## config.mk

```make
export PLATFORM = ihp-sg13g2
export DESIGN_NAME = serial_adder_ctrl_flat
export DESIGN_NICKNAME = d
export VERILOG_FILES = /design/src/rtl/serial_add_pkg.sv /design/src/rtl/serial_adder_ctrl_if.sv /design/src/rtl/fa_cell.sv /design/src/rtl/half_adder.sv /design/src/rtl/serial_adder_ctrl.sv /design/src/flat_wrapper.sv
export SDC_FILE = /design/constraint.sdc
export NUM_CORES = 1
export LEC_CHECK = 0
export CORE_ASPECT_RATIO = 1.4
export CORE_MARGIN = 22
export CORE_UTILIZATION = 56
export CTS_BUF_LIST = sg13g2_buf_4
export DETAILED_ROUTE_END_ITERATION = 10
export DONT_BUFFER_PORTS = 1
export HOLD_SLACK_MARGIN = 0.03
export PLACE_DENSITY = 0.75
export SYNTH_ARGS = -nofsm -noshare
export SYNTH_HDL_FRONTEND = slang
export SYNTH_SLANG_ARGS = --single-unit
```

## constraint.sdc

```tcl
create_clock -name clk -period 1.04 [get_ports clk]
set_input_delay 0.104 -clock clk [delete_from_list [all_inputs] [get_ports clk]]
set_output_delay 0.104 -clock clk [all_outputs]
set_load 0.05 [all_outputs]
```

## src/rtl/serial_add_pkg.sv

```systemverilog
// Shared types and defaults for the bit-serial adder controller.
package serial_add_pkg;

  localparam int unsigned WIDTH_DEF = 8;

  typedef enum logic [1:0] {
    S_IDLE = 2'd0,
    S_RUN  = 2'd1,
    S_DONE = 2'd2
  } state_t;

endpackage

```

## src/rtl/serial_adder_ctrl_if.sv

```systemverilog
// Operand/result handshake bundle for serial_adder_ctrl.
// Optional macro SERIAL_ADD_OVF_EN adds the signed overflow flag.
interface serial_adder_ctrl_if
  import serial_add_pkg::*;
#(
  parameter int unsigned WIDTH = WIDTH_DEF
);

  logic             in_valid;
  logic             in_ready;
  logic [WIDTH-1:0] a;
  logic [WIDTH-1:0] b;
  logic             out_valid;
  logic             out_ready;
  logic [WIDTH-1:0] sum;
  logic             carry;
  logic             busy;
`ifdef SERIAL_ADD_OVF_EN
  logic             overflow;
`endif

  // Producer/consumer side
  modport master (
    output in_valid, a, b, out_ready,
    input  in_ready, out_valid, sum, carry, busy
`ifdef SERIAL_ADD_OVF_EN
    , input overflow
`endif
  );

  // Controller side
  modport slave (
    input  in_valid, a, b, out_ready,
    output in_ready, out_valid, sum, carry, busy
`ifdef SERIAL_ADD_OVF_EN
    , output overflow
`endif
  );

endinterface

```

## src/rtl/fa_cell.sv

```systemverilog
// Combinational 1-bit full adder: two half adders plus an OR for carry.
module fa_cell (
  input  logic a_i,
  input  logic b_i,
  input  logic c_i,
  output logic s_o,
  output logic c_o
);

  logic s1;
  logic c1;
  logic c2;

  half_adder u_ha0 (
    .a_i (a_i),
    .b_i (b_i),
    .s_o (s1),
    .c_o (c1)
  );

  half_adder u_ha1 (
    .a_i (s1),
    .b_i (c_i),
    .s_o (s_o),
    .c_o (c2)
  );

  assign c_o = c1 | c2;

endmodule

```

## src/rtl/half_adder.sv

```systemverilog
// 1-bit half adder primitive.
module half_adder (
  input  logic a_i,
  input  logic b_i,
  output logic s_o,
  output logic c_o
);

  assign s_o = a_i ^ b_i;
  assign c_o = a_i & b_i;

endmodule

```

## src/rtl/serial_adder_ctrl.sv

```systemverilog
// Bit-serial adder controller: accepts two WIDTH-bit operands, adds them
// LSB-first through one shared full-adder cell (one bit per clock) and
// returns sum/carry through a valid/ready handshake.
// Optional macro SERIAL_ADD_OVF_EN adds a registered signed-overflow output.
module serial_adder_ctrl
  import serial_add_pkg::*;
#(
  parameter int unsigned WIDTH = WIDTH_DEF
) (
  input  logic                clk,
  input  logic                rst,
  serial_adder_ctrl_if.slave  bus
);

  localparam int unsigned CNT_W = $clog2(WIDTH);

  state_t             state_q;
  logic [WIDTH-1:0]   a_sh_q;
  logic [WIDTH-1:0]   b_sh_q;
  logic [WIDTH-2:0]   sum_sh_q;
  logic [CNT_W-1:0]   cnt_q;
  logic               c_q;
  logic               in_ready_q;
  logic               out_valid_q;
  logic               busy_q;
  logic [WIDTH-1:0]   sum_q;
  logic               carry_q;
`ifdef SERIAL_ADD_OVF_EN
  logic               ovf_q;
`endif

  logic               fa_s;
  logic               fa_c;
  logic [WIDTH-1:0]   sum_d;

  // The single shared adder cell works on the current LSBs and the carry flop
  fa_cell u_fa (
    .a_i (a_sh_q[0]),
    .b_i (b_sh_q[0]),
    .c_i (c_q),
    .s_o (fa_s),
    .c_o (fa_c)
  );

  // Partial sum with this cycle's bit entering from the MSB side
  assign sum_d = {fa_s, sum_sh_q};

  // Sequencer: accept, shift one bit per cycle, present result until taken
  always_ff @(posedge clk or posedge rst) begin
    if (rst) begin
      state_q     <= S_IDLE;
      a_sh_q      <= '0;
      b_sh_q      <= '0;
      sum_sh_q    <= '0;
      cnt_q       <= '0;
      c_q         <= 1'b0;
      in_ready_q  <= 1'b1;
      out_valid_q <= 1'b0;
      busy_q      <= 1'b0;
      sum_q       <= '0;
      carry_q     <= 1'b0;
`ifdef SERIAL_ADD_OVF_EN
      ovf_q       <= 1'b0;
`endif
    end else begin
      case (state_q)
        S_IDLE: begin
          if (bus.in_valid && in_ready_q) begin
            a_sh_q     <= bus.a;
            b_sh_q     <= bus.b;
            c_q        <= 1'b0;
            cnt_q      <= '0;
            in_ready_q <= 1'b0;
            busy_q     <= 1'b1;
            state_q    <= S_RUN;
          end
        end
        S_RUN: begin
          a_sh_q   <= a_sh_q >> 1;
          b_sh_q   <= b_sh_q >> 1;
          sum_sh_q <= sum_d[WIDTH-1:1];
          c_q      <= fa_c;
          cnt_q    <= cnt_q + CNT_W'(1);
          if (cnt_q == CNT_W'(WIDTH - 1)) begin
            sum_q       <= sum_d;
            carry_q     <= fa_c;
`ifdef SERIAL_ADD_OVF_EN
            // carry into the MSB is still in c_q on the final bit
            ovf_q       <= c_q ^ fa_c;
`endif
            out_valid_q <= 1'b1;
            busy_q      <= 1'b0;
            state_q     <= S_DONE;
          end
        end
        S_DONE: begin
          if (bus.out_ready) begin
            out_valid_q <= 1'b0;
            in_ready_q  <= 1'b1;
            state_q     <= S_IDLE;
          end
        end
        default: begin
          state_q     <= S_IDLE;
          in_ready_q  <= 1'b1;
          out_valid_q <= 1'b0;
          busy_q      <= 1'b0;
        end
      endcase
    end
  end

  assign bus.in_ready  = in_ready_q;
  assign bus.out_valid = out_valid_q;
  assign bus.sum       = sum_q;
  assign bus.carry     = carry_q;
  assign bus.busy      = busy_q;
`ifdef SERIAL_ADD_OVF_EN
  assign bus.overflow  = ovf_q;
`endif

endmodule

```

## src/flat_wrapper.sv

```systemverilog
// flat-port wrapper written by rule: the top's interface ports become plain ports
module serial_adder_ctrl_flat import serial_add_pkg::*;
#(
  parameter int unsigned WIDTH = WIDTH_DEF
)
  (clk, rst, bus_in_valid, bus_a, bus_b, bus_out_ready, bus_in_ready, bus_out_valid, bus_sum, bus_carry, bus_busy);
  serial_adder_ctrl_if #(.WIDTH(WIDTH)) bus_i ();
  input  logic clk;
  input  logic rst;
  input wire logic [$bits(bus_i.in_valid)-1:0] bus_in_valid;
  input wire logic [$bits(bus_i.a)-1:0] bus_a;
  input wire logic [$bits(bus_i.b)-1:0] bus_b;
  input wire logic [$bits(bus_i.out_ready)-1:0] bus_out_ready;
  output wire logic [$bits(bus_i.in_ready)-1:0] bus_in_ready;
  output wire logic [$bits(bus_i.out_valid)-1:0] bus_out_valid;
  output wire logic [$bits(bus_i.sum)-1:0] bus_sum;
  output wire logic [$bits(bus_i.carry)-1:0] bus_carry;
  output wire logic [$bits(bus_i.busy)-1:0] bus_busy;
  assign bus_i.in_valid = bus_in_valid;
  assign bus_i.a = bus_a;
  assign bus_i.b = bus_b;
  assign bus_i.out_ready = bus_out_ready;
  assign bus_in_ready = bus_i.in_ready;
  assign bus_out_valid = bus_i.out_valid;
  assign bus_sum = bus_i.sum;
  assign bus_carry = bus_i.carry;
  assign bus_busy = bus_i.busy;
  serial_adder_ctrl #(.WIDTH(WIDTH)) u_core (.clk(clk), .rst(rst), .bus(bus_i));
endmodule
```

; Yosys cells after proc, flatten, opt, wreduce, memory -nomap -nowiden
; Index checks and enable logic that the tools add are counted.
[totals]
inputBits = 20
out_inout_bits = 12
reg_bits = 41
[op_classes]
addsub = 1
n_reduce_logical = 9
n_eq_ne = 6
bitwise_logic = 8
mux = 20
[ops]
columns = cell, n
row1 = $pmux 8 s2, 2
row2 = $mux 8, 2
row3 = $reduce_and 3->1, 4
row4 = $pmux 1 s3, 3
row5 = $mux 1, 6
row6 = $mux 2, 3
row7 = $pmux 2 s3, 1
row8 = $pmux 3 s2, 1
row9 = $ne 2x1->1 const B, 2
row10 = $reduce_and 2->1, 2
row11 = $add 3x1->3 const B, 1
row12 = $eq 3x3->1 const B, 1
row13 = $mux 3, 1
row14 = $not 1->1, 3
row15 = $and 1x1->1, 2
row16 = $eq 2x1->1 const B, 1
row17 = $eq 2x2->1 const B, 1
row18 = $logic_not 2->1, 1
row19 = $ne 2x2->1 const B, 1
row20 = $pmux 1 s2, 1
row21 = $reduce_bool 2->1, 1
row22 = $xor 1x1->1, 2
row23 = $logic_and 1x1->1, 1
row24 = $or 1x1->1, 1

; Logic depth before layout (Yosys ltp)
; Gate-level depths: netlist of the first run.
[depth]
depth_word = 4
ltp_mapped = 7

; Cells and area by module
; A second synthesis of the first run with hierarchy kept.
[unflattened]
hier_cells = 133
area_unflattened_um2 = 3343.8
[modules_own_cells]
columns = mod, instances, cells_each, area_each_um2
row1 = serial_adder_ctrl, 1, 128, 3287.6
row2 = half_adder, 2, 2, 23.6
row3 = fa_cell, 1, 1, 9.1

; Worst setup path after synthesis of the first run
; OpenSTA, ideal clock, no wires.
[synth_path]
kind = register to register
startpoint = register u_core.state_q[1]
endpoint = register u_core.sum_q[0] (netlist: u_core.bus.sum[0])
path_buffers = 3
setup_slack_ps = 82
period_less_slack_ps = 958
setup_time_ps = 123
arrival_time_ps = 834
stages_incl_launch_ff = 7
cell_sequence = dfrbpq_1 > buf_8 > nand2b_2 > buf_8 > buf_16 > nor2_2 > mux2_1
[synth_between]
elab_chain_len = 2
[synth_lines]
columns = element, line
row1 = start: declaration, serial_adder_ctrl.sv:17  ; state_t state_q;
row2 = start signal: assignment, serial_adder_ctrl.sv:51  ; state_q <= S_IDLE;
row3 = start signal: assignment, serial_adder_ctrl.sv:75  ; state_q <= S_RUN;
row4 = start signal: assignment, serial_adder_ctrl.sv:93  ; state_q <= S_DONE;
row5 = $eq 2x1->1, serial_adder_ctrl.sv:66  ; case (state_q)
row6 = $reduce_and 2->1 (no source line), n/a
row7 = end signal: assignment, serial_adder_ctrl.sv:85  ; sum_q <= sum_d;
row8 = end: declaration, serial_adder_ctrl.sv:26  ; logic [WIDTH-1:0] sum_q;
; Every way passes these cells.
; A chain may end at the register's enable or synchronous reset.

; Worst setup path in the final report of the first run
[layout_path]
startpoint = register u_core.cnt_q[1]
endpoint = register u_core.sum_q[5] (netlist: u_core.bus.sum[5])
[layout_between]
elab_chain_len = 2
[layout_lines]
columns = element, line
row1 = start: declaration, serial_adder_ctrl.sv:21  ; logic [CNT_W-1:0] cnt_q;
row2 = start signal: assignment, serial_adder_ctrl.sv:83  ; cnt_q <= cnt_q + CNT_W'(1);
row3 = $eq 3x3->1, serial_adder_ctrl.sv:84  ; if (cnt_q == CNT_W'(WIDTH - 1)) begin
row4 = $reduce_and 2->1 (no source line), n/a
; Every way passes these cells.

==> results of run 1 <==
-- where the power goes --
part	total (W)	switching (W)	internal [W]
Clock	0.000682	0.000345	0.000338
Combinational	0.00130	0.000565	0.000738
Sequential	0.00334	0.000331	0.00301
Total	0.00532	0.00124	0.00408
-- cell type report --
cell class	count	area (sq um)
fill	294	2246
sequential	41	2009
multi-input combinational	88	1212
timing repair buffer	25	248.6
clock buffer	9	130.6
clock inverter	7	38.10
inverter	7	38.10
-- registers in the layout, indices dropped and copies added, names as in the netlist --
signal / count
u_core.a_sh_q: 8
u_core.b_sh_q: 8
u_core.bus.sum: 8
u_core.sum_sh_q: 7
u_core.cnt_q: 3
u_core.state_q: 2
u_core.bus.busy: 1
u_core.bus.carry: 1
u_core.bus.in_ready: 1
u_core.bus.out_valid: 1
u_core.c_q: 1
-- worst max-delay path: stages (launching register included) --
cell and delay (ns):
dfrbpq_1 0.22, nand3_1 0.21, or2_1 0.25, mux2_1 0.17
-- placed cells by master (no fill, tap or decap), types with 2 or more instances in the layout --
| cell | instances |
|---|---|
| buf_1 | 15 |
| xnor2_1 | 2 |
| a22oi_1 | 3 |
| nor3_1 | 2 |
| a21o_1 | 2 |
| nand3_1 | 3 |
| nand2b_1 | 4 |
| nand2b_2 | 2 |
| nor2_1 | 3 |
| dlygate4sd3_1 | 4 |
| mux2_1 | 43 |
| buf_4 | 10 |
| o21ai_1 | 11 |
| inv_1 | 14 |
| dfrbpq_1 | 41 |
| a21oi_1 | 2 |
| nand2_1 | 7 |
| buf_2 | 4 |
-- per-layer routing --
| layer | global-route usage, % | part of all wire, % | wire, um |
|---|---|---|---|
| Metal5 | 0 | 0 | 0 |
| Metal4 | 0 | 1.0 | 50 |
| Metal3 | 7.773 | 43 | 2116 |
| Metal2 | 13.25 | 56 | 2751 |
-- worst max path at each step --
stage	from	to	slack (ns)	cells past startpoint
global placement	u_core.cnt_q[1]	u_core.bus.sum[2]	0.09	3
CTS	u_core.cnt_q[1]	u_core.bus.sum[2]	0.03	3
detailed placement	u_core.cnt_q[1]	u_core.bus.sum[3]	0.04	3
finish	u_core.cnt_q[1]	u_core.bus.sum[5]	0.07	3
global route	u_core.cnt_q[1]	u_core.bus.sum[5]	0.003	3
floorplan	rst	u_core.a_sh_q[0]	0.01	1
-- per-stage QoR --
stage	util, %	power (W)
6_report	62.07	0.005323
5_1_grt	62.07	0.005575
4_1_cts	61.24	0.005351
3_5_place_dp	57.57	0.004659
3_3_place_gp	57.57	0.004601
2_1_floorplan	-	0.004493
-- cells in the mapped netlist, drive strengths merged --
library cell	number	area share [%]
nand2	7	1.5
mux2	43	23
a22oi	3	0.96
buf	6	4.0
nor3	2	0.53
inv	7	1.1
a21oi	3	0.96
nor2	4	0.96
o21ai	11	2.9
or2	1	0.27
dfrbpq	41	59
nand3	3	0.80
nor2b	1	0.27
a21o	2	0.75
nand2b	6	1.9
xnor2	2	0.86
-- what timing repair did --
action | in CTS | in global routing
hold buffers | 3 | 1
hold endpoints to repair | 4 | 1
endpoints found under the setup margin | 0 | 13
resized for setup | 0 | 3
setup buffers | 0 | 1
-- cell families (layout without fill, tap and decap cells) --
logic type	after synthesis	count (layout)
xor+xnor	2	2
flops	41	41
simple gates	24	24
mux	43	43
buf+inv	13	48
compound gates	19	19
==> results.ini, run 1 <==
[status]
outcome=completed

[grt]
grtUsageTotal_pct=5.049
grt_overflow_total=0
antenna_found_initial=0
grt_pass1_wl_um=7833
grt_max_degree=9
grt_pass1_vias=1240

[logic_synthesis]
synth_fp_nets=162
synthSimpleGateAreaFrac_pct=6.257
ys_types=21
synth.cell_area_sq_um=3393
synth.avg_cell_area_sq_um=23.89
synth_compound_area_share_pct=5.612
yosys.area_share.xor_xnor_pct=0.8556
yosysSeqAreaShare_pct=59.20
synth_mux_area_share_pct=23.00
synthCells=142
synth_comb_area_leader=multiplexers
synth-seq-cells=41
yosysWarningCount=1

[timing]
worst_pin_slew_ns=0.2664
whs_ns=0.07245
setup_viol=0
slew_violations=0
final.setup_skew_ns=0.007171
post-route-period-util_pct=93.39
max_freq_ghz=1.030
fin_tns_setup_ns=0
drv_fanout=0
period_needed_ns=0.9712
rsz0062_at_grt=no
relSlewSlack_pct=89.38
hold_viol_final=0
layout_setup_ws_ns=0.06876

[place]
post_dp_cell_area_sq_um=3409
gp_congestion=0.5042
port_buffers=0
hpwl_um=3848
dpl_worst_slack_ns=0.03617
place_inst=156

[hold_path]
hold_end=u_core.state_q[0]
holdCritPathClass=in2reg
hold_start=bus_in_valid
hold_depth=4

[clock_tree]
tritoncts=done
ctsLongestPathBuffers=2
htreeDepth=3
ctsRootBufferMaster=buf_4
cts_made_buffers=9
clkSinkCount=41
clk_pin_slew_ns=0.05
clock_latency_ns=0.22

[worst_setup_path]
timing.rr.start=u_core.cnt_q[1]
rrSetupSlack_ns=0.07
cp-end-kind=flip-flop
cp_data_required_time_ns=1.14
startpoint_type=flip-flop
rr_worst_depth=3
path_max_fanout=6
arrival_ns=1.07
crit_type=reg2reg
timing.rr.end=u_core.bus.sum[5]

[layout]
final_cells=177
areaGrowthSynthToFinish_pct=8.342
n_antenna_cell=0
fin_nets=192
final_cell_area_sq_um=3676
drive_gt1_share_pct=10.73

[floorplanning]
die_area_sq_um=14940
well_tap_count=0
rows=24
start_util_pct=57.29
pin_count=32
die_height_um=136.1
die_x_um=109.8
coreArea_sq_um=5922

[pwr]
power.density_nw_per_um2=1448
leakagePower_nw=161.5
vdd_drop_max_mv=5.527

[detailed_routing]
dr.pass1.iters=4
ant_nets=0
wl_per_cell_um=27.79
drt_iter0_markers=27
viasPerCell=6.266
routed_wirelength_um=4918
drc_errors=0
vias=1109

[job]
cap_violations=0

(Power assumes the default switching activity.)
==> run 2: changes to the inputs <==
Settings changed: CORE_UTILIZATION 56 to 55, PLACE_DENSITY 0.75 to 0.74.
==> run 2 against run 1 <==
Compared with the run above:
- first-iteration DRC count grew 41%
- hold slack lost 0.032 ns
- highest routed layer unchanged
- fmax grew 2.6%
- combinational power grew 3%
- die area grew 1.2%
- largest power group unchanged
- core utilization shrank 0.14 points
==> results.ini, run 2 (same netlist as run 1, synthesis figures left out) <==
[detailed_routing]
viasPerCell=6.339
vias=1141
routed_wirelength_um=5238
dr.pass1.iters=4
drt_iter0_markers=38
wl_per_cell_um=29.10
drc_errors=0
ant_nets=0

[hold_path]
hold_end=u_core.a_sh_q[7]
holdCritPathClass=in2reg
hold_depth=2
hold_start=bus_a[7]

[pwr]
power.internal_w=0.004097
leakagePower_nw=165.4
total_power_w=0.005371
power.density_nw_per_um2=1443
p_sw_share_pct=23.71
clkPwrFrac_pct=12.9
vdd_drop_max_mv=8.043
p_comb_share_pct=25.0
seqPwrFrac_pct=62.1
power_switching_w=0.001273

[timing]
post-route-period-util_pct=91.00
relSlewSlack_pct=88.94
final.setup_skew_ns=0.005447
hold_viol_final=0
setup_viol=0
period_needed_ns=0.9465
slew_violations=0
drv_fanout=0
rsz0062_at_grt=no
max_freq_ghz=1.057
worst_pin_slew_ns=0.2774
fin_tns_setup_ns=0

[grt]
grt_max_degree=9
antenna_found_initial=0
grt_pass1_vias=1215
grt_pass1_wl_um=8128
grtUsageTotal_pct=5.069
grt_overflow_total=0

[place]
place_inst=157
hpwl_um=3969
port_buffers=0
post_dp_cell_area_sq_um=3435
gp_congestion=0.5066

[floorplanning]
start_util_pct=56.46
die_x_um=110.4
die_area_sq_um=15110
die_height_um=136.9
well_tap_count=0
rows=24
pin_count=32
coreArea_sq_um=6009

[worst_setup_path]
timing.rr.end=u_core.a_sh_q[3]
rr_worst_depth=4
crit_type=reg2reg
arrival_ns=1.05
cp-end-kind=flip-flop
startpoint_type=flip-flop
cp_data_required_time_ns=1.15
timing.rr.start=u_core.state_q[0]
rrSetupSlack_ns=0.09
path_max_fanout=8

[layout]
multi_input_area_sq_um=1212
layout_commonest_cell=mux2_1
final_cell_area_sq_um=3721
nFillCells=303
layout.area.seq_sq_um=2009
drive_gt1_share_pct=11.67
fin_nets=195
areaGrowthSynthToFinish_pct=9.679
mostFrequentLayoutCells=mux2_1 (43), dfrbpq_1 (41), buf_1 (16)
final_cells=180
n_antenna_cell=0

[clock_tree]
tritoncts=done
cts_made_buffers=9
clk_pin_slew_ns=0.04
clock_latency_ns=0.23
clkSinkCount=41
htreeDepth=3
ctsRootBufferMaster=buf_4
ctsLongestPathBuffers=2

[job]
cap_violations=0

[status]
outcome=completed

## run 2: how the worst max path moves through the flow
stage,from,endpoint,depth (start not counted)
detailed placement,u_core.cnt_q[1],u_core.bus.sum[3],3
floorplan,rst,u_core.a_sh_q[0],1
finish,u_core.state_q[0],u_core.a_sh_q[3],4
global placement,u_core.state_q[1],u_core.a_sh_q[2],4
global route,u_core.bus.in_ready,u_core.a_sh_q[4],4
CTS,u_core.cnt_q[1],u_core.bus.sum[0],3
## run 2: repair_timing
item	4_1_cts	5_1_grt
setup buffers	0	3
setup endpoints to repair	0	20
resized for setup	0	4
hold buffers	2	2
hold endpoints to repair	2	2
## run 2: stage by stage
step,hold WS (ns),utilization [%],setup WS (ns)
after global placement,0.2522,57.16,0.08386
after CTS,0.03006,60.51,0.02994
after detailed placement,0.2488,57.16,0.03393
after floorplan,0.2423,-,0.01385
final,0.04088,61.93,0.09355
after global routing,0.04937,61.93,0.02504
## run 2: critical path: stages (launching register included)
cell and delay, ns:
dfrbpq_1 0.25, inv_1 0.12, a21oi_2 0.13, buf_4 0.16, mux2_1 0.17
## run 2: final cells by class
cell class	instances	share of cell area (%)
Clock buffer	9	3.510
Clock inverter	7	1.024
Inverter	7	1.024
Multi-Input combinational cell	88	32.57
Sequential cell	41	53.97
Timing Repair Buffer	28	7.899
## run 2: power groups by stage
stage / Combinational (W) / Clock [W] / Sequential, W
finish: 0.00134 / 0.000691 / 0.00334
global route: 0.00145 / 0.000780 / 0.00339
CTS: 0.00133 / 0.000713 / 0.00334
detailed placement: 0.00131 / 0 / 0.00337
global placement: 0.00127 / 0 / 0.00335
floorplan: 0.00107 / 0 / 0.00342
## run 2: per-layer routing
layer / vias to the layer above / GRT usage [%] / wire length, um
Metal2: 523 / 13.61 / 3051
Metal4: 0 / 0 / 74
Metal3: 18 / 7.413 / 2112
Metal1: 600 / - / -
Metal5: - / 0 / 0
